**config.mk**
```make
export PLATFORM = asap7
export DESIGN_NAME = battle_turn_ctrl
export DESIGN_NICKNAME = d
export VERILOG_FILES = /design/src/rtl/battle_turn_ctrl.sv
export SDC_FILE = /design/constraint.sdc
export NUM_CORES = 1
export LEC_CHECK = 0
export BUFFER_PORTS_ARGS = -buffer_cell BUFx4_ASAP7_75t_R
export CORE_UTILIZATION = 33
export CORNER = BC
export DETAILED_ROUTE_END_ITERATION = 16
export HOLD_SLACK_MARGIN = 8.0
export SETUP_SLACK_MARGIN = 5.0
export SLEW_MARGIN = 5
export SYNTH_ARGS = -nofsm -noshare
export SYNTH_HDL_FRONTEND = slang
export SYNTH_SLANG_ARGS = --single-unit
```
**constraint.sdc**
```tcl
# times in ps, capacitances in fF
create_clock -name clk -period 380 [get_ports clk]
set_input_delay 19 -clock clk [delete_from_list [all_inputs] [get_ports clk]]
set_output_delay 19 -clock clk [all_outputs]
set_load 1 [all_outputs]
```
**src/rtl/battle_turn_ctrl.sv**
```systemverilog
// Combat turn sequencer: player attack, then AI attack, each damage multiply issued to a shared ALU.
// Optional ALU-ack watchdog is enabled by defining BATTLE_ALU_TIMEOUT_EN.
module battle_turn_ctrl #(
  parameter int unsigned MAX_HP      = 100,
  parameter int unsigned TIMEOUT_CYC = 16
) (
  input  logic        clk,
  input  logic        resetn,
  input  logic        go,
  input  logic [1:0]  player_move,
  input  logic [1:0]  ai_move,
  input  logic [7:0]  player_atk,
  input  logic [7:0]  ai_atk,
  output logic        alu_req,
  output logic [7:0]  alu_a,
  output logic [7:0]  alu_b,
  output logic        alu_op,
  input  logic        alu_ack,
  input  logic [15:0] alu_result,
  output logic [7:0]  player_hp,
  output logic [7:0]  ai_hp,
  output logic        busy,
  output logic        turn_done,
  output logic        victory,
  output logic        loss,
  output logic        alu_err,
  output logic [2:0]  fsm_state
);

  // ALU handshake: alu_req rises with stable alu_a/alu_b/alu_op and holds them
  // until the cycle in which alu_ack is sampled high; alu_result is taken in that cycle.
  typedef enum logic [2:0] {
    IDLE    = 3'd0,
    P_MUL   = 3'd1,
    P_APPLY = 3'd2,
    A_MUL   = 3'd3,
    A_APPLY = 3'd4,
    VICTORY = 3'd5,
    LOSS    = 3'd6
  } state_t;

  localparam logic [7:0] HP_INIT = 8'(MAX_HP);

  state_t      state, next_state;
  logic [1:0]  p_move, a_move;
  logic [7:0]  p_atk, a_atk;
  logic [7:0]  dmg;
  logic [12:0] dmg_raw;
  logic [7:0]  dmg_sat;
  logic [7:0]  ai_hp_new, player_hp_new;
  logic        in_mul;
  logic        timeout;
  logic        next_req;
  logic [7:0]  next_a, next_b;
  logic        unused_bits;

  function automatic logic [7:0] power(input logic [1:0] m);
    case (m)
      2'd0:    power = 8'd4;
      2'd1:    power = 8'd6;
      2'd2:    power = 8'd8;
      default: power = 8'd12;
    endcase
  endfunction

  assign in_mul    = (state == P_MUL) || (state == A_MUL);
  assign busy      = !((state == IDLE) || (state == VICTORY) || (state == LOSS));
  assign victory   = (state == VICTORY);
  assign loss      = (state == LOSS);
  assign alu_op    = alu_req;
  assign fsm_state = state;

  always_comb begin
    next_state    = state;
    dmg_raw       = alu_result[15:3];
    dmg_sat       = (|dmg_raw[12:8]) ? 8'hff : dmg_raw[7:0];
    ai_hp_new     = (ai_hp > dmg) ? (ai_hp - dmg) : 8'd0;
    player_hp_new = (player_hp > dmg) ? (player_hp - dmg) : 8'd0;
    next_req      = 1'b0;
    next_a        = 8'd0;
    next_b        = 8'd0;

    case (state)
      IDLE:    if (go) next_state = P_MUL;
      P_MUL:   if (alu_ack || timeout) next_state = P_APPLY;
      P_APPLY: next_state = (ai_hp_new == 8'd0) ? VICTORY : A_MUL;
      A_MUL:   if (alu_ack || timeout) next_state = A_APPLY;
      A_APPLY: next_state = (player_hp_new == 8'd0) ? LOSS : IDLE;
      VICTORY: if (go) next_state = IDLE;
      LOSS:    if (go) next_state = IDLE;
      default: next_state = IDLE;
    endcase

    // Operands are computed one cycle ahead so the ALU port comes straight from flops.
    if (next_state == P_MUL) begin
      next_req = 1'b1;
      next_a   = power((state == IDLE) ? player_move : p_move);
      next_b   = (state == IDLE) ? player_atk : p_atk;
    end else if (next_state == A_MUL) begin
      next_req = 1'b1;
      next_a   = power(a_move);
      next_b   = a_atk;
    end
  end

  always_ff @(posedge clk) begin
    if (!resetn) state <= IDLE;
    else         state <= next_state;
  end

  always_ff @(posedge clk) begin
    if (!resetn) begin
      alu_req   <= 1'b0;
      alu_a     <= 8'd0;
      alu_b     <= 8'd0;
      turn_done <= 1'b0;
      p_move    <= 2'd0;
      a_move    <= 2'd0;
      p_atk     <= 8'd0;
      a_atk     <= 8'd0;
      dmg       <= 8'd0;
      player_hp <= HP_INIT;
      ai_hp     <= HP_INIT;
    end else begin
      alu_req   <= next_req;
      alu_a     <= next_a;
      alu_b     <= next_b;
      turn_done <= (state == A_APPLY) && (next_state == IDLE);
      case (state)
        IDLE: begin
          if (go) begin
            p_move <= player_move;
            a_move <= ai_move;
            p_atk  <= player_atk;
            a_atk  <= ai_atk;
          end
        end
        P_MUL, A_MUL: begin
          if (alu_ack)      dmg <= dmg_sat;
          else if (timeout) dmg <= 8'd0;
        end
        P_APPLY: ai_hp     <= ai_hp_new;
        A_APPLY: player_hp <= player_hp_new;
        VICTORY, LOSS: begin
          if (go) begin
            player_hp <= HP_INIT;
            ai_hp     <= HP_INIT;
          end
        end
        default: ;
      endcase
    end
  end

`ifdef BATTLE_ALU_TIMEOUT_EN
  logic [15:0] wd_cnt;

  // wd_cnt holds the number of req cycles already spent without an ack.
  assign timeout     = in_mul && !alu_ack && (wd_cnt == 16'(TIMEOUT_CYC - 1));
  assign unused_bits = ^alu_result[2:0];

  always_ff @(posedge clk) begin
    if (!resetn) begin
      wd_cnt  <= 16'd0;
      alu_err <= 1'b0;
    end else begin
      if (in_mul && (next_state == state)) wd_cnt <= wd_cnt + 16'd1;
      else                                  wd_cnt <= 16'd0;
      if (timeout) alu_err <= 1'b1;
    end
  end
`else
  assign timeout     = 1'b0;
  assign alu_err     = 1'b0;
  assign unused_bits = ^{alu_result[2:0], TIMEOUT_CYC[0]};
`endif

endmodule

```
* Word level (Yosys, flattened, before mapping)
Cells that the tools add are included.
** Word-level totals
- Input bits :: 40
- Word-level logic and storage cells :: 72
- Output and inout port bits :: 42
- Register bits after elaboration :: 65
** Operators by class
- Reductions and logical operators :: 19
- $lt $le $gt $ge :: 2
- Muxes and demuxes :: 24
- $add $sub $neg :: 2
- Equal/unequal tests :: 13
** Operators by type and width (count)
- 2-to-1 mux 8 bit :: 9
- case mux 8 bit (2 select lines) :: 2
- case mux 4 bit (3 select lines) :: 2
- 2-to-1 mux 3 bit :: 6
- case mux 3 bit (6 select lines) :: 1
- greater-than comparator 8 bit :: 2
- zero test 8 bit :: 2
- subtractor 8 bit :: 2
- == test 3 x 2 -> 1 bit, second input constant :: 3
- == test 3 bit, second input constant :: 3
- AND reduction 2 bit :: 4
- == test 3 x 1 -> 1 bit, second input constant :: 2
- zero test 3 bit :: 2
- OR reduction 5 bit :: 1
- == test 2 x 1 -> 1 bit, second input constant :: 2
- == test 2 bit, second input constant :: 2
- zero test 2 bit :: 2
- 2-to-1 mux 4 bit :: 1
- nonzero test 2 bit :: 2
- OR reduction 2 bit :: 2
- logical OR 1 bit :: 2
- 2-to-1 mux 1 bit :: 2
- 2-to-1 mux 2 bit :: 1
- != test 2 x 1 -> 1 bit, second input constant :: 1
- other kinds (2) :: 2

* Logic depth before layout (Yosys ltp)
Gate-level depths: netlist of run 1.
- Depth in word-level cells :: 8
- Mapped depth :: 11

* Worst setup path after synthesis of run 1
No wires, ideal clock.
- Path kind :: reg2reg
- Start :: reg dmg[0]
- End :: reg alu_a[3]
- Required time :: 365.0 ps
- Setup slack :: 94.9 ps
- Setup time :: 15.0 ps
- Stages on the path, launching flop included :: 12
- Clock period less this slack :: 285.1 ps
- Data arrival time :: 270.1 ps
- Buffers on the path :: 1
- Cells stage by stage :: DFFHQNx1 > INVx1 > AND2x2 > FAx1 > OR2x2 > AO221x1 > AND3x1 > OA21x2 > AO32x2 > BUFx6f > AO22x1 > AND2x2
** On the way
- Longest elaborated chain between the ends :: 8
- Elaborated cells between the ends (all ways) :: 15
- Classes of those cells :: 2 x add/sub; 2 x order compare; 2 x eq/ne; 7 x mux; 2 x reduce/logical
** RTL lines
- from (decl) :: RTL line 47 : logic [7:0] dmg;
- from (signal assigned) :: RTL line 139 : if (alu_ack) dmg <= dmg_sat;
- subtractor 8 bit, or another cell as far along :: RTL line 77 : ai_hp_new = (ai_hp > dmg) ? (ai_hp - dmg) : 8'd0;
- 2-to-1 mux 8 bit, on equally long branches :: RTL line 77, 78
- zero test 8 bit, on equally long branches :: RTL line 86, 88
- 2-to-1 mux 3 bit, on equally long branches :: RTL line 86, 88
- case mux 3 bit (6 select lines) * :: RTL line 83 : case (state)
- == test 3 x 2 -> 1 bit :: RTL line 99 : end else if (next_state == A_MUL) begin
- 2-to-1 mux 4 bit :: RTL line 99
- 2-to-1 mux 8 bit * :: RTL line 95 : if (next_state == P_MUL) begin
- to (signal assigned) :: RTL line 126 : alu_a <= next_a;
- to (decl) :: RTL line 15 : output logic [7:0] alu_a,
Mark *: on every way between the ends. The rest lies on a longest branch, timed or not.
A chain may end at the register's enable or synchronous reset.

* Final worst setup path of run 1
- Start :: reg dmg[0]
- End :: reg player_hp[3]
** On the way
- Longest elaborated chain between the ends :: 3
- Elaborated cells between the ends (all ways) :: 4
- Classes of those cells :: 1 x add/sub; 1 x order compare; 2 x mux
** RTL lines
- subtractor 8 bit or greater-than comparator 8 bit (tied branches) :: RTL line 78 : player_hp_new = (player_hp > dmg) ? (player_hp - dmg) : 8'd0;
- 2-to-1 mux 8 bit * :: RTL line 78
- case mux 8 bit (2 select lines) * :: RTL line 129 : case (state)
- to (signal assigned) :: RTL line 143 : A_APPLY: player_hp <= player_hp_new;
- to (decl) :: RTL line 20 : output logic [7:0] player_hp,
Marks and branches as above.

==> insert_results.sql, run 1 <==
INSERT INTO impl_metrics (metric_group, metric, value, unit) VALUES
('synthesis', 'syn_avg_cell_area', '0.125', 'sq um'),
('clock_tree', 'cts.root.buffer_cell', 'BUFx4', ''),
('synthesis', 'yosys.cell_types.count', '39', ''),
('clock_tree', 'tritoncts.num_buffers', '9', ''),
('timing', 'finalWorstPathRequiredPeriod', '309', 'ps'),
('die', 'die_y', '14.9', 'microns'),
('status', 'result_of_the_run', 'completed', ''),
('detailed_routing', 'top_layer_in_use', 'M5', ''),
('grt', 'grt_start_max_net_pins', '56', ''),
('layout', 'layout-drive-gt1-share', '50.4', '%'),
('layout', 'flow.area_growth_from_synthesis', '25.6', '%'),
('run', 'drv.max_cap_violation_count', '0', ''),
('grt', 'gr-usage-all-layers', '6.62', '%'),
('critical_path', 'worstPathMaxFanout', '9', ''),
('pwr', 'power.ir.vdd_worst', '3410', 'uV'),
('clock_tree', 'later_pin_clock_latency_in_the_skew_report', '46', 'ps'),
('critical_path', 'worst-endpoint-arrival', '353', 'ps'),
('die', 'dieArea', '222', 'sq um'),
('pwr', 'leakagePower', '46.7', 'nW'),
('synthesis', 'syn_area', '55.0', 'sq um'),
('timing', 'hold_violations', '0', ''),
('detailed_routing', 'wl_m3', '570', 'microns'),
('min_path', 'holdCritPathClass', 'in2reg', ''),
('synthesis', 'yosysSeqAreaShare', '31.8', '%'),
('timing', 'report.final.setup_viol', '0', ''),
('timing', 'rsz0062_at_grt', 'no', ''),
('detailed_routing', 'avgViaCountPerCell', '6.64', ''),
('critical_path', 'cp-start-kind', 'flip-flop', ''),
('timing', 'fin_tns_setup', '0', 'ps'),
('clock_tree', 'cts.path.max_buffers', '2', ''),
('timing', 'top_achievable_clock_speed', '3240', 'MHz'),
('clock_tree', 'cts.htree.levels', '3', ''),
('die', 'core-area', '163', 'sq um'),
('placement', 'place_hpwl', '862', 'microns'),
('placement', 'dp_worst_setup_slack', '70.6', 'ps'),
('timing', 'final.hold.worst_slack', '11.0', 'ps'),
('detailed_routing', 'avgRoutedWirePerCell', '1.83', 'microns'),
('placement', 'gpl.final_weighted_congestion', '0.549', ''),
('critical_path', 'worstPathRequired', '424', 'ps'),
('die', 'io-pin-count', '82', ''),
('grt', 'grt_first_pass_wirelength', '1930', 'microns'),
('layout', 'num_antenna_cells', '0', ''),
('detailed_routing', 'wl_m2', '476', 'microns'),
('synthesis', 'netlist_instances', '442', ''),
('grt', 'grt_overflow_total', '0', ''),
('clock_tree', 'clock_tree_from_tritoncts', 'done', ''),
('critical_path', 'worst_setup_path_end_kind', 'flip-flop', ''),
('placement', 'port_buffers', '72', ''),
('timing', 'relSlewSlack', '60.3', '%'),
('clock_tree', 'clk_pin_slew_worst_paths', '16', 'ps'),
('synthesis', 'postSynthRegisterBits', '60', ''),
('detailed_routing', 'final_antenna_net_count', '0', ''),
('detailed_routing', 'routed_wirelength', '1200', 'microns'),
('layout', 'num-fill-cells', '788', ''),
('min_path', 'hold_path_startpoint', 'go', ''),
('pwr', 'power_density', '10500', 'nW/um^2'),
('synthesis', 'yosysWarnings', '1', ''),
('critical_path', 'critical_path.startpoint', 'dmg[0]', ''),
('layout', 'utilization_after_layout', '42.4', '%'),
('clock_tree', 'numClockSinks', '60', ''),
('die', 'dieWidth', '14.9', 'microns'),
('die', 'placementRows', '47', ''),
('detailed_routing', 'detailroute.via_count', '4340', ''),
('timing', 'timing_max_transition_violations_final', '0', ''),
('critical_path', 'crit-reg2reg-launch', 'dmg[0]', ''),
('detailed_routing', 'routed-wl-m4', '103', 'microns'),
('die', 'start_util', '33.7', '%'),
('critical_path', 'crit_type', 'reg2reg', ''),
('grt', 'grt_pass1_vias', '4072', ''),
('timing', 'finalWorstSetupSlack', '70.9', 'ps'),
('detailed_routing', 'detailedRoute.firstPassIterationCount', '4', ''),
('detailed_routing', 'drt_drc_violations_left', '0', ''),
('timing', 'worst_pin_slew', '127', 'ps'),
('timing', 'finalCritPeriodShare', '81.3', '%'),
('detailed_routing', 'first_iteration_detailed_routing_drc_count', '101', ''),
('layout', 'nNetsFinal', '598', ''),
('timing', 'final.setup_skew', '2.36', 'ps');
-- synth_stat cells (all sizes together) --
master	count	area (sq um)
NOR2	6	0.525
XOR2	1	0.160
INV	57	2.58
DFFHQN	60	17.5
OA22	1	0.146
TIELO	1	0.0437
NOR3	2	0.321
AO21	25	2.23
OAI21	8	0.933
AND5	3	0.525
OA211	47	5.48
OR3	8	0.700
OR2	2	0.175
XNOR2	21	3.46
FA	2	0.408
AND2	34	2.97
OA21	15	1.53
AOI221	1	0.204
AO32	8	0.948
OA31	3	0.656
OR4	2	0.204
AO22	6	0.787
AOI22	6	0.875
AO221	7	1.02
MAJ	5	0.656
AND3	11	0.962
AOI21	2	0.233
BUF	35	3.03
AND4	6	0.612
NAND2	55	4.81
AOI211	2	0.350
-- worst paths after layout --
kind / cells after the start / slack (ps) / to
max: 10 / 71 / player_hp[3]
min: 4 / 11 / fsm_state[2]
max reg2reg: 10 / 71 / player_hp[3]
min reg2reg: 1 / 50 / player_hp[2]
-- placed cells by master (no fill, tap or decap), types with 3 or more instances in the layout --
master,n
TIELOx1,6
OA21x2,15
AO21x1,22
AND3x1,11
OA211x2,47
AND4x1,6
INVx2,6
OR3x1,8
AO21x2,3
NOR2x1,6
NAND2x1,55
AND2x2,34
OA31x2,3
BUFx3,4
INVx1,51
XNOR2x2,15
AO32x1,7
DFFHQNx1,60
MAJx2,5
BUFx4,81
AO22x1,6
OAI21x1,8
AO221x1,7
BUFx2,58
AOI22x1,6
XNOR2x1,6
-- cell type report --
type	instances	area, sq um	share of cell area [%]
tap	94	2.74	3.97
clock buffer	14	2.22	3.21
timing repair buffer	133	11.9	17.2
sequential	60	17.5	25.3
multi-input combinational	289	31.9	46.1
tie	6	0.262	0.380
clock inverter	1	0.0729	0.105
inverter	57	2.58	3.73
-- cells by family (layout without fill, tap and decap cells) --
logic type                 count (synthesis)  count (layout)  synth area share (%)
DFF                                       60              60                  31.8
adders and majority gates                  7               7                  1.93
AOI/OAI and AO/OA                        131             131                  28.0
buffers and inverters                     92             205                  10.2
other                                      1               6                0.0795
and+or+nand+nor                          129             129                  21.5
xor gates and xnor gates                  22              22                  6.57
-- metrics by stage --
step	area, sq um	instances	total power [W]
2_1_floorplan	55.3	447	0.000435
6_report	69.1	654	0.000723
3_3_place_gp	62.7	582	0.000468
5_1_grt	69.1	654	0.000744
3_5_place_dp	62.7	582	0.000469
4_1_cts	68.9	651	0.000726
-- layer usage --
layer | GRT usage [%] | up-vias
M6 | 0 | 0
M1 | - | 1721
M7 | 0 | -
M3 | 12.9 | 232
M5 | 2.17 | 0
M2 | 14.1 | 2341
M4 | 3.11 | 46
-- registers in the layout, indices dropped and copies added, names as in the netlist, 2 cells and up --
name,flops
alu_b,8
a_atk,8
alu_a,3
a_move,2
ai_hp,8
p_atk,8
p_move,2
fsm_state,3
player_hp,8
dmg,8
-- worst max-delay path, cell delays in order, from the launching register on --
cell and delay, ps:
DFFHQNx1 52, INVx1 25, AND2x2 23, FAx1 18, INVx1 13, MAJx2 20
AO221x1 26, AOI211x1 15, OR4x1 53, OA211x2 42, AO21x2 18
-- report_power, final --
part           internal, W  switching (W)  total (W)
logic             0.000111      0.0000832   0.000194
clock network     0.000155      0.0000947   0.000249
registers         0.000263      0.0000169   0.000280
-- what timing repair did --
action                                  CTS  global route
hold buffers                             54             3
setup buffers                             0             0
endpoints found under the setup margin    0             0
gates resized for setup                   0             0
hold endpoints to repair                 30             3
No activity file was read; power rests on OpenSTA's default activity.
==> inputs of run 2 (changes only) <==
- ABC_AREA: default -> 1
- clock period: 380 -> 280 ps (I/O delays scaled with it)
==> run 2 against run 1 <==
Effect of this change:
- cell count increased by 5.5%
- total power increased by 43%
- critical endpoint is now alu_b[7]
- via count decreased by 5.3%
- largest cell class unchanged
- global-route usage decreased by 0.10 points
==> insert_results.sql, run 2 <==
INSERT INTO impl_metrics (metric_group, metric, value, unit) VALUES
('placement', 'port_buffers', '72', ''),
('timing', 'finalWorstSetupSlack', '35.8', 'ps'),
('timing', 'worst_pin_slew', '74.0', 'ps'),
('timing', 'finalWorstPathRequiredPeriod', '244', 'ps'),
('detailed_routing', 'detailedRoute.firstPassIterationCount', '3', ''),
('layout', 'flow.area_growth_from_synthesis', '26.8', '%'),
('critical_path', 'cp-start-kind', 'flip-flop', ''),
('clock_tree', 'tritoncts.num_buffers', '9', ''),
('placement', 'dp_worst_setup_slack', '39.5', 'ps'),
('clock_tree', 'cts.root.buffer_cell', 'BUFx4', ''),
('synthesis', 'yosys.area.top_type_share', '31.7', '%'),
('synthesis', 'synth_area_leader_cell', 'DFFHQNx1', ''),
('detailed_routing', 'final_antenna_net_count', '0', ''),
('synthesis', 'yosysSeqAreaShare', '31.7', '%'),
('critical_path', 'worstPathRequired', '313', 'ps'),
('grt', 'grt_first_pass_wirelength', '1870', 'microns'),
('synthesis', 'synth_flop_cell', 'DFFHQNx1', ''),
('die', 'die_y', '14.9', 'microns'),
('synthesis', 'ys_top_cells_by_area', 'DFFHQNx1 (32%), NAND2x1 (10%), AOI21x1 (7.0%)', ''),
('min_path', 'min_path_cells', '3', ''),
('pwr', 'power_density', '14800', 'nW/um^2'),
('clock_tree', 'cts.path.max_buffers', '2', ''),
('placement', 'gpl.final_weighted_congestion', '0.528', ''),
('placement', 'postPlaceCellArea', '64.2', 'sq um'),
('detailed_routing', 'first_iteration_detailed_routing_drc_count', '68', ''),
('clock_tree', 'post_cts.resized_instances', '0', ''),
('placement', 'place_hpwl', '881', 'microns'),
('layout', 'postLayoutCellArea', '70.0', 'sq um'),
('run', 'drv.max_cap_violation_count', '0', ''),
('critical_path', 'worst-endpoint-arrival', '278', 'ps'),
('layout', 'stdcell_count', '690', ''),
('detailed_routing', 'avgViaCountPerCell', '5.96', ''),
('detailed_routing', 'detailroute.via_count', '4112', ''),
('min_path', 'holdCritPathClass', 'in2reg', ''),
('critical_path', 'r2r_cells', '11', ''),
('clock_tree', 'numClockSinks', '60', ''),
('detailed_routing', 'routed_wirelength', '1160', 'microns'),
('die', 'dieArea', '223', 'sq um'),
('clock_tree', 'cts.htree.levels', '3', ''),
('pwr', 'leakagePower', '45.6', 'nW'),
('pwr', 'power.ir.vdd_worst', '3680', 'uV'),
('synthesis', 'syn_avg_cell_area', '0.118', 'sq um'),
('clock_tree', 'clock_tree_from_tritoncts', 'done', ''),
('die', 'core-area', '164', 'sq um'),
('clock_tree', 'later_pin_clock_latency_in_the_skew_report', '46', 'ps'),
('clock_tree', 'clk_pin_slew_worst_paths', '16', 'ps'),
('die', 'dieWidth', '14.9', 'microns'),
('timing', 'hold_violations', '0', ''),
('critical_path', 'critical_path.most_common_cell', 'OAI21x1', ''),
('grt', 'grt_start_max_net_pins', '42', ''),
('layout', 'layout-drive-gt1-share', '40.8', '%'),
('critical_path', 'regToRegSetupSlack', '36', 'ps'),
('critical_path', 'crit_type', 'reg2reg', ''),
('timing', 'top_achievable_clock_speed', '4100', 'MHz'),
('layout', 'num_antenna_cells', '0', ''),
('critical_path', 'worst_setup_path_end_kind', 'flip-flop', ''),
('synthesis', 'netlist_instances', '467', ''),
('timing', 'timing_max_transition_violations_final', '0', ''),
('critical_path', 'crit_chain', 'NOR2x1 > FAx1 > INVx1 > NOR2x1 > OAI21x1 > OAI21x1 > NAND2x2 > OAI21x1 > BUFx6f > NAND2x1 > AOI21x1', ''),
('timing', 'relSlewSlack', '76.9', '%'),
('synthesis', 'yosys.cell_count.top_type', 'INVx1', ''),
('timing', 'report.final.setup_viol', '0', ''),
('critical_path', 'critical_path.startpoint', 'dmg[0]', ''),
('grt', 'gr-usage-all-layers', '6.52', '%'),
('detailed_routing', 'avgRoutedWirePerCell', '1.68', 'microns'),
('critical_path', 'crit-reg2reg-launch', 'dmg[0]', ''),
('layout', 'final_common_cell', 'BUFx4', ''),
('critical_path', 'worstPathMaxFanout', '7', ''),
('timing', 'fin_tns_setup', '0', 'ps'),
('critical_path', 'worst-path-buf-inv', '2', ''),
('synthesis', 'yosysWarnings', '1', ''),
('min_path', 'hold_path_startpoint', 'alu_result[9]', ''),
('synthesis', 'postSynthRegisterBits', '60', ''),
('critical_path', 'worst_path_largest_cell_delay', '50', 'ps'),
('grt', 'grt_overflow_total', '0', ''),
('die', 'start_util', '33.7', '%'),
('synthesis', 'syn_area', '55.2', 'sq um'),
('critical_path', 'timing.critical_path.max_delay_family', 'compound AO/OA/AOI/OAI gates', ''),
('layout', 'nNetsFinal', '633', ''),
('timing', 'finalCritPeriodShare', '87.2', '%'),
('status', 'result_of_the_run', 'completed', ''),
('grt', 'grt_pass1_vias', '3931', ''),
('min_path', 'min_to', 'dmg[6]', ''),
('placement', 'placedCellCount', '621', ''),
('timing', 'rsz0062_at_grt', 'no', ''),
('critical_path', 'regToRegEndpoint', 'alu_b[7]', ''),
('synthesis', 'yosys.cell_types.count', '32', ''),
('layout', 'most-common-layout-cells', 'BUFx4 (81), INVx1 (72), NAND2x1 (66)', ''),
('die', 'placementRows', '47', ''),
('synthesis', 'ys_async_sr_fraction', '0', '%'),
('detailed_routing', 'drt_drc_violations_left', '0', ''),
('timing', 'final.setup_skew', '2.74', 'ps'),
('timing', 'final.hold.worst_slack', '9.88', 'ps'),
('critical_path', 'slowest_stage', 'DFFHQNx1', ''),
('synthesis', 'synth_top_cells_by_count', 'INVx1 (72), NAND2x1 (66), DFFHQNx1 (60)', ''),
('die', 'io-pin-count', '82', '');
## run 2: cell count changes in the layout (fill, tap and decap cells not counted), moves of 11 or more
| cell | previous run | this run |
|---|---|---|
| OAI21x1 | 8 | 19 |
| OA211x2 | 47 | 20 |
| NOR2x1 | 6 | 41 |
| AND2x2 | 34 | 5 |
| NAND2x1 | 55 | 66 |
| AOI21x1 | 2 | 33 |
| INVx1 | 51 | 72 |
| XOR2x2 | 1 | 15 |
## run 2: where the power goes
| group | switching (W) | total [W] | internal, W |
|---|---|---|---|
| Sequential | 0.0000230 | 0.000389 | 0.000367 |
| Clock | 0.000125 | 0.000290 | 0.000165 |
| Combinational | 0.000184 | 0.000355 | 0.000170 |
| Total | 0.000333 | 0.00103 | 0.000702 |
## run 2: kinds of logic (layout without fill, tap and decap cells)
group | count (synthesis) | in the layout | synth area share [%]
compound gates | 122 | 122 | 24.6
flops | 60 | 60 | 31.7
other cells | 1 | 6 | 0.0792
xor+xnor | 23 | 23 | 6.71
buf+inv | 108 | 232 | 10.6
simple gates | 148 | 148 | 24.8
fa+ha+maj | 5 | 5 | 1.45
## run 2: worst register-to-register path, stage by stage (launching register included)
cell,delay [ps]
DFFHQNx1,50
NOR2x1,21
FAx1,26
INVx1,17
NOR2x1,11
OAI21x1,8
OAI21x1,16
NAND2x2,14
OAI21x1,27
BUFx6f,23
NAND2x1,9
AOI21x1,9
## run 2: how the worst max path moves through the flow
stage | to | slack (ps) | depth (start not counted)
finish | alu_b[7] | 36 | 11
global route | alu_b[4] | 25 | 11
CTS | alu_b[7] | 35 | 11
detailed placement | alu_b[4] | 40 | 11
global placement | alu_b[4] | 40 | 11
floorplan | alu_b[0] | 42 | 12
## run 2: timing repair
action,4_1_cts,5_1_grt
hold buffers,42,11
setup endpoints to repair,0,0
hold endpoints to repair,32,11
setup buffers,0,0
## run 2: metal layers
metal | up-vias | share of wire [%] | track usage (%) | routed length, microns
M1 | 1726 | - | - | -
M2 | 2192 | 42 | 14.5 | 485
M3 | 142 | 49 | 12.9 | 566
M4 | 52 | 5.5 | 2.18 | 64
M5 | 0 | 3.4 | 2.08 | 39
M6 | 0 | 0 | 0 | 0
M7 | - | 0 | 0 | 0
## run 2: area by class of cell
cell class	instances	area (sq um)
fillers	857	93.8
repair buffers	132	11.9
clock inverters	2	0.146
multi-input cells	298	31.8
flip-flops and latches	60	17.5
inverters	84	3.86
clock buffers	14	1.81
tie cells	6	0.262
well taps	94	2.74
## run 2: stage by stage
| step | total power [W] | utilization, % |
|---|---|---|
| floorplan | 0.000680 | - |
| global placement | 0.000739 | 39.2 |
| detailed placement | 0.000741 | 39.2 |
| CTS | 0.00104 | 42.2 |
| global route | 0.00107 | 42.7 |
| finish | 0.00103 | 42.7 |
==> inputs of run 3 (changes only) <==
- CTS_BUF_LIST: default -> BUFx16f_ASAP7_75t_R
==> run 3 against run 2 <==
Effect of this change:
- worst setup slack gained 2.1 ps
- first-iteration DRC count fell by 12%
- register-to-register slack better by 2 ps
- highest routed layer unchanged
- non-clock buffer count is 27 lower
- critical endpoint unchanged
- largest cell class unchanged
==> insert_results.sql, run 3 (synthesis gave the netlist of run 2 again) <==
INSERT INTO impl_metrics (metric_group, metric, value, unit) VALUES
('status', 'result_of_the_run', 'completed', ''),
('clock_tree', 'numClockSinks', '60', ''),
('timing', 'timing_max_transition_violations_final', '0', ''),
('detailed_routing', 'routed_wirelength', '1130', 'microns'),
('critical_path', 'slowest_stage', 'DFFHQNx1', ''),
('pwr', 'power_density', '17300', 'nW/um^2'),
('layout', 'final_common_cell', 'INVx1', ''),
('critical_path', 'cp-start-kind', 'flip-flop', ''),
('die', 'io-pin-count', '82', ''),
('run', 'drv.max_cap_violation_count', '0', ''),
('clock_tree', 'cts.path.max_buffers', '2', ''),
('timing', 'final.setup_skew', '3.87', 'ps'),
('grt', 'grt_first_pass_wirelength', '1840', 'microns'),
('layout', 'layout-drive-gt1-share', '37.8', '%'),
('clock_tree', 'cts.htree.levels', '3', ''),
('clock_tree', 'clk_pin_slew_worst_paths', '8', 'ps'),
('critical_path', 'worst-endpoint-arrival', '266', 'ps'),
('timing', 'fin_tns_setup', '0', 'ps'),
('layout', 'flow.area_growth_from_synthesis', '25.7', '%'),
('timing', 'finalWorstSetupSlack', '37.9', 'ps'),
('detailed_routing', 'avgViaCountPerCell', '6.03', ''),
('layout', 'ff_latch_area', '17.5', 'sq um'),
('clock_tree', 'later_pin_clock_latency_in_the_skew_report', '38', 'ps'),
('grt', 'grt_start_max_net_pins', '42', ''),
('clock_tree', 'clock_tree_from_tritoncts', 'done', ''),
('timing', 'relSlewSlack', '77.3', '%'),
('critical_path', 'critical_path.most_common_cell', 'OAI21x1', ''),
('grt', 'gr-usage-all-layers', '6.43', '%'),
('critical_path', 'worstSetupPathDepth', '11', ''),
('min_path', 'min_path_cells', '3', ''),
('critical_path', 'worstPathRequired', '304', 'ps'),
('timing', 'worst_pin_slew', '72.5', 'ps'),
('critical_path', 'worst-path-buf-inv', '2', ''),
('die', 'dieWidth', '14.9', 'microns'),
('clock_tree', 'cts.root.buffer_cell', 'BUFx16f', ''),
('die', 'core-area', '164', 'sq um'),
('die', 'start_util', '33.7', '%'),
('layout', 'most-common-layout-cells', 'INVx1 (73), BUFx4 (72), NAND2x1 (66)', ''),
('critical_path', 'timing.critical_path.max_delay_family', 'compound AO/OA/AOI/OAI gates', ''),
('detailed_routing', 'drt_drc_violations_left', '0', ''),
('timing', 'finalCritPeriodShare', '86.4', '%'),
('critical_path', 'crit_chain', 'NOR2x1 > FAx1 > INVx1 > NOR2x1 > OAI21x1 > OAI21x1 > NAND2x2 > OAI21x1 > BUFx6f > NAND2x1 > AOI21x1', ''),
('grt', 'grt_pass1_vias', '3866', ''),
('critical_path', 'worstPathMaxFanout', '7', ''),
('critical_path', 'r2r_cells', '11', ''),
('detailed_routing', 'first_iteration_detailed_routing_drc_count', '60', ''),
('grt', 'grt_overflow_total', '0', ''),
('detailed_routing', 'detailroute.via_count', '4001', ''),
('timing', 'report.final.setup_viol', '0', ''),
('die', 'dieArea', '223', 'sq um'),
('detailed_routing', 'avgRoutedWirePerCell', '1.70', 'microns'),
('critical_path', 'crit_type', 'reg2reg', ''),
('placement', 'port_buffers', '72', ''),
('placement', 'dp_worst_setup_slack', '39.5', 'ps'),
('layout', 'multi_input_comb_area', '31.8', 'sq um'),
('clock_tree', 'tritoncts.num_buffers', '9', ''),
('pwr', 'leakagePower', '46.0', 'nW'),
('placement', 'gpl.final_weighted_congestion', '0.528', ''),
('timing', 'finalWorstPathRequiredPeriod', '242', 'ps'),
('critical_path', 'worst_path_largest_cell_delay', '48', 'ps'),
('pwr', 'power.ir.vdd_worst', '4080', 'uV'),
('layout', 'nNetsFinal', '606', ''),
('placement', 'place_hpwl', '881', 'microns'),
('min_path', 'holdCritPathClass', 'in2reg', ''),
('detailed_routing', 'detailedRoute.firstPassIterationCount', '4', ''),
('timing', 'rsz0062_at_grt', 'no', ''),
('die', 'die_y', '14.9', 'microns'),
('die', 'placementRows', '47', ''),
('timing', 'top_achievable_clock_speed', '4130', 'MHz'),
('clock_tree', 'cts.repair_timing.setup_buffer_count', '0', ''),
('layout', 'num-fill-cells', '848', ''),
('critical_path', 'worst_setup_path_end_kind', 'flip-flop', ''),
('layout', 'num_antenna_cells', '0', ''),
('detailed_routing', 'final_antenna_net_count', '0', ''),
('timing', 'hold_violations', '0', '');
==> run 3: changes by cell type in the layout (fill, tap and decap cells not counted) <==
| cell | before | now |
|---|---|---|
| INVx2 | 11 | 15 |
| BUFx4 | 81 | 72 |
| BUFx16f | 0 | 9 |
| BUFx2 | 54 | 26 |
| INVx1 | 72 | 73 |
| BUFx12 | 3 | 0 |
| BUFx4f | 1 | 0 |
==> run 3: layout make-up <==
class                           count  share of cell area (%)
Clock buffer                        9                    4.16
Clock inverter                      7                   0.610
Inverter                           84                    5.57
Multi-Input combinational cell    298                    45.8
Sequential cell                    60                    25.2
Tap cell                           94                    3.95
Tie cell                            6                   0.378
Timing Repair Buffer              105                    14.3
==> run 3: path summary, 6_finish.rpt <==
check        slack, ps            to    startpoint
max reg2reg         38      alu_b[7]        dmg[0]
min                  9      a_atk[0]     ai_atk[0]
max                 38      alu_b[7]        dmg[0]
min reg2reg         40  player_hp[3]  player_hp[3]
==> run 3: worst min-delay path: stages <==
cell	delay (ps)
BUFx2	10
BUFx4	17
OA21x2	16
==> run 3: through the flow <==
step           cells  total power [W]  cell area [sq um]  util [%]  hold slack [ps]
2_1_floorplan    472         0.000680               55.4         -             19.6
3_3_place_gp     621         0.000739               64.2      39.2             36.5
3_5_place_dp     621         0.000741               64.2      39.2             36.7
4_1_cts          663          0.00121               69.4      42.4             8.82
5_1_grt          663          0.00123               69.4      42.4             9.24
6_report         663          0.00120               69.4      42.4             9.42
==> run 3: report_power, final <==
part | switching [W] | leakage, nW | internal [W] | total [W]
registers | 0.0000230 | 9.54 | 0.000371 | 0.000394
logic | 0.000182 | 33.3 | 0.000164 | 0.000346
clock network | 0.000159 | 3.18 | 0.000299 | 0.000458
==> run 3: layer usage <==
| metal | track usage [%] | share of wire, % | up-vias | routed length [microns] |
|---|---|---|---|---|
| M7 | 0 | 0 | - | 0 |
| M1 | - | - | 1672 | - |
| M2 | 14.2 | 42 | 2117 | 478 |
| M5 | 1.99 | 3.3 | 0 | 37 |
| M4 | 2.21 | 5.8 | 55 | 66 |
| M3 | 12.8 | 48 | 157 | 546 |
| M6 | 0 | 0 | 0 | 0 |
==> run 3: timing repair <==
item / 4_1_cts / 5_1_grt
gates resized for setup: 0 / 0
hold endpoints to repair: 20 / 0
hold buffers: 26 / 0
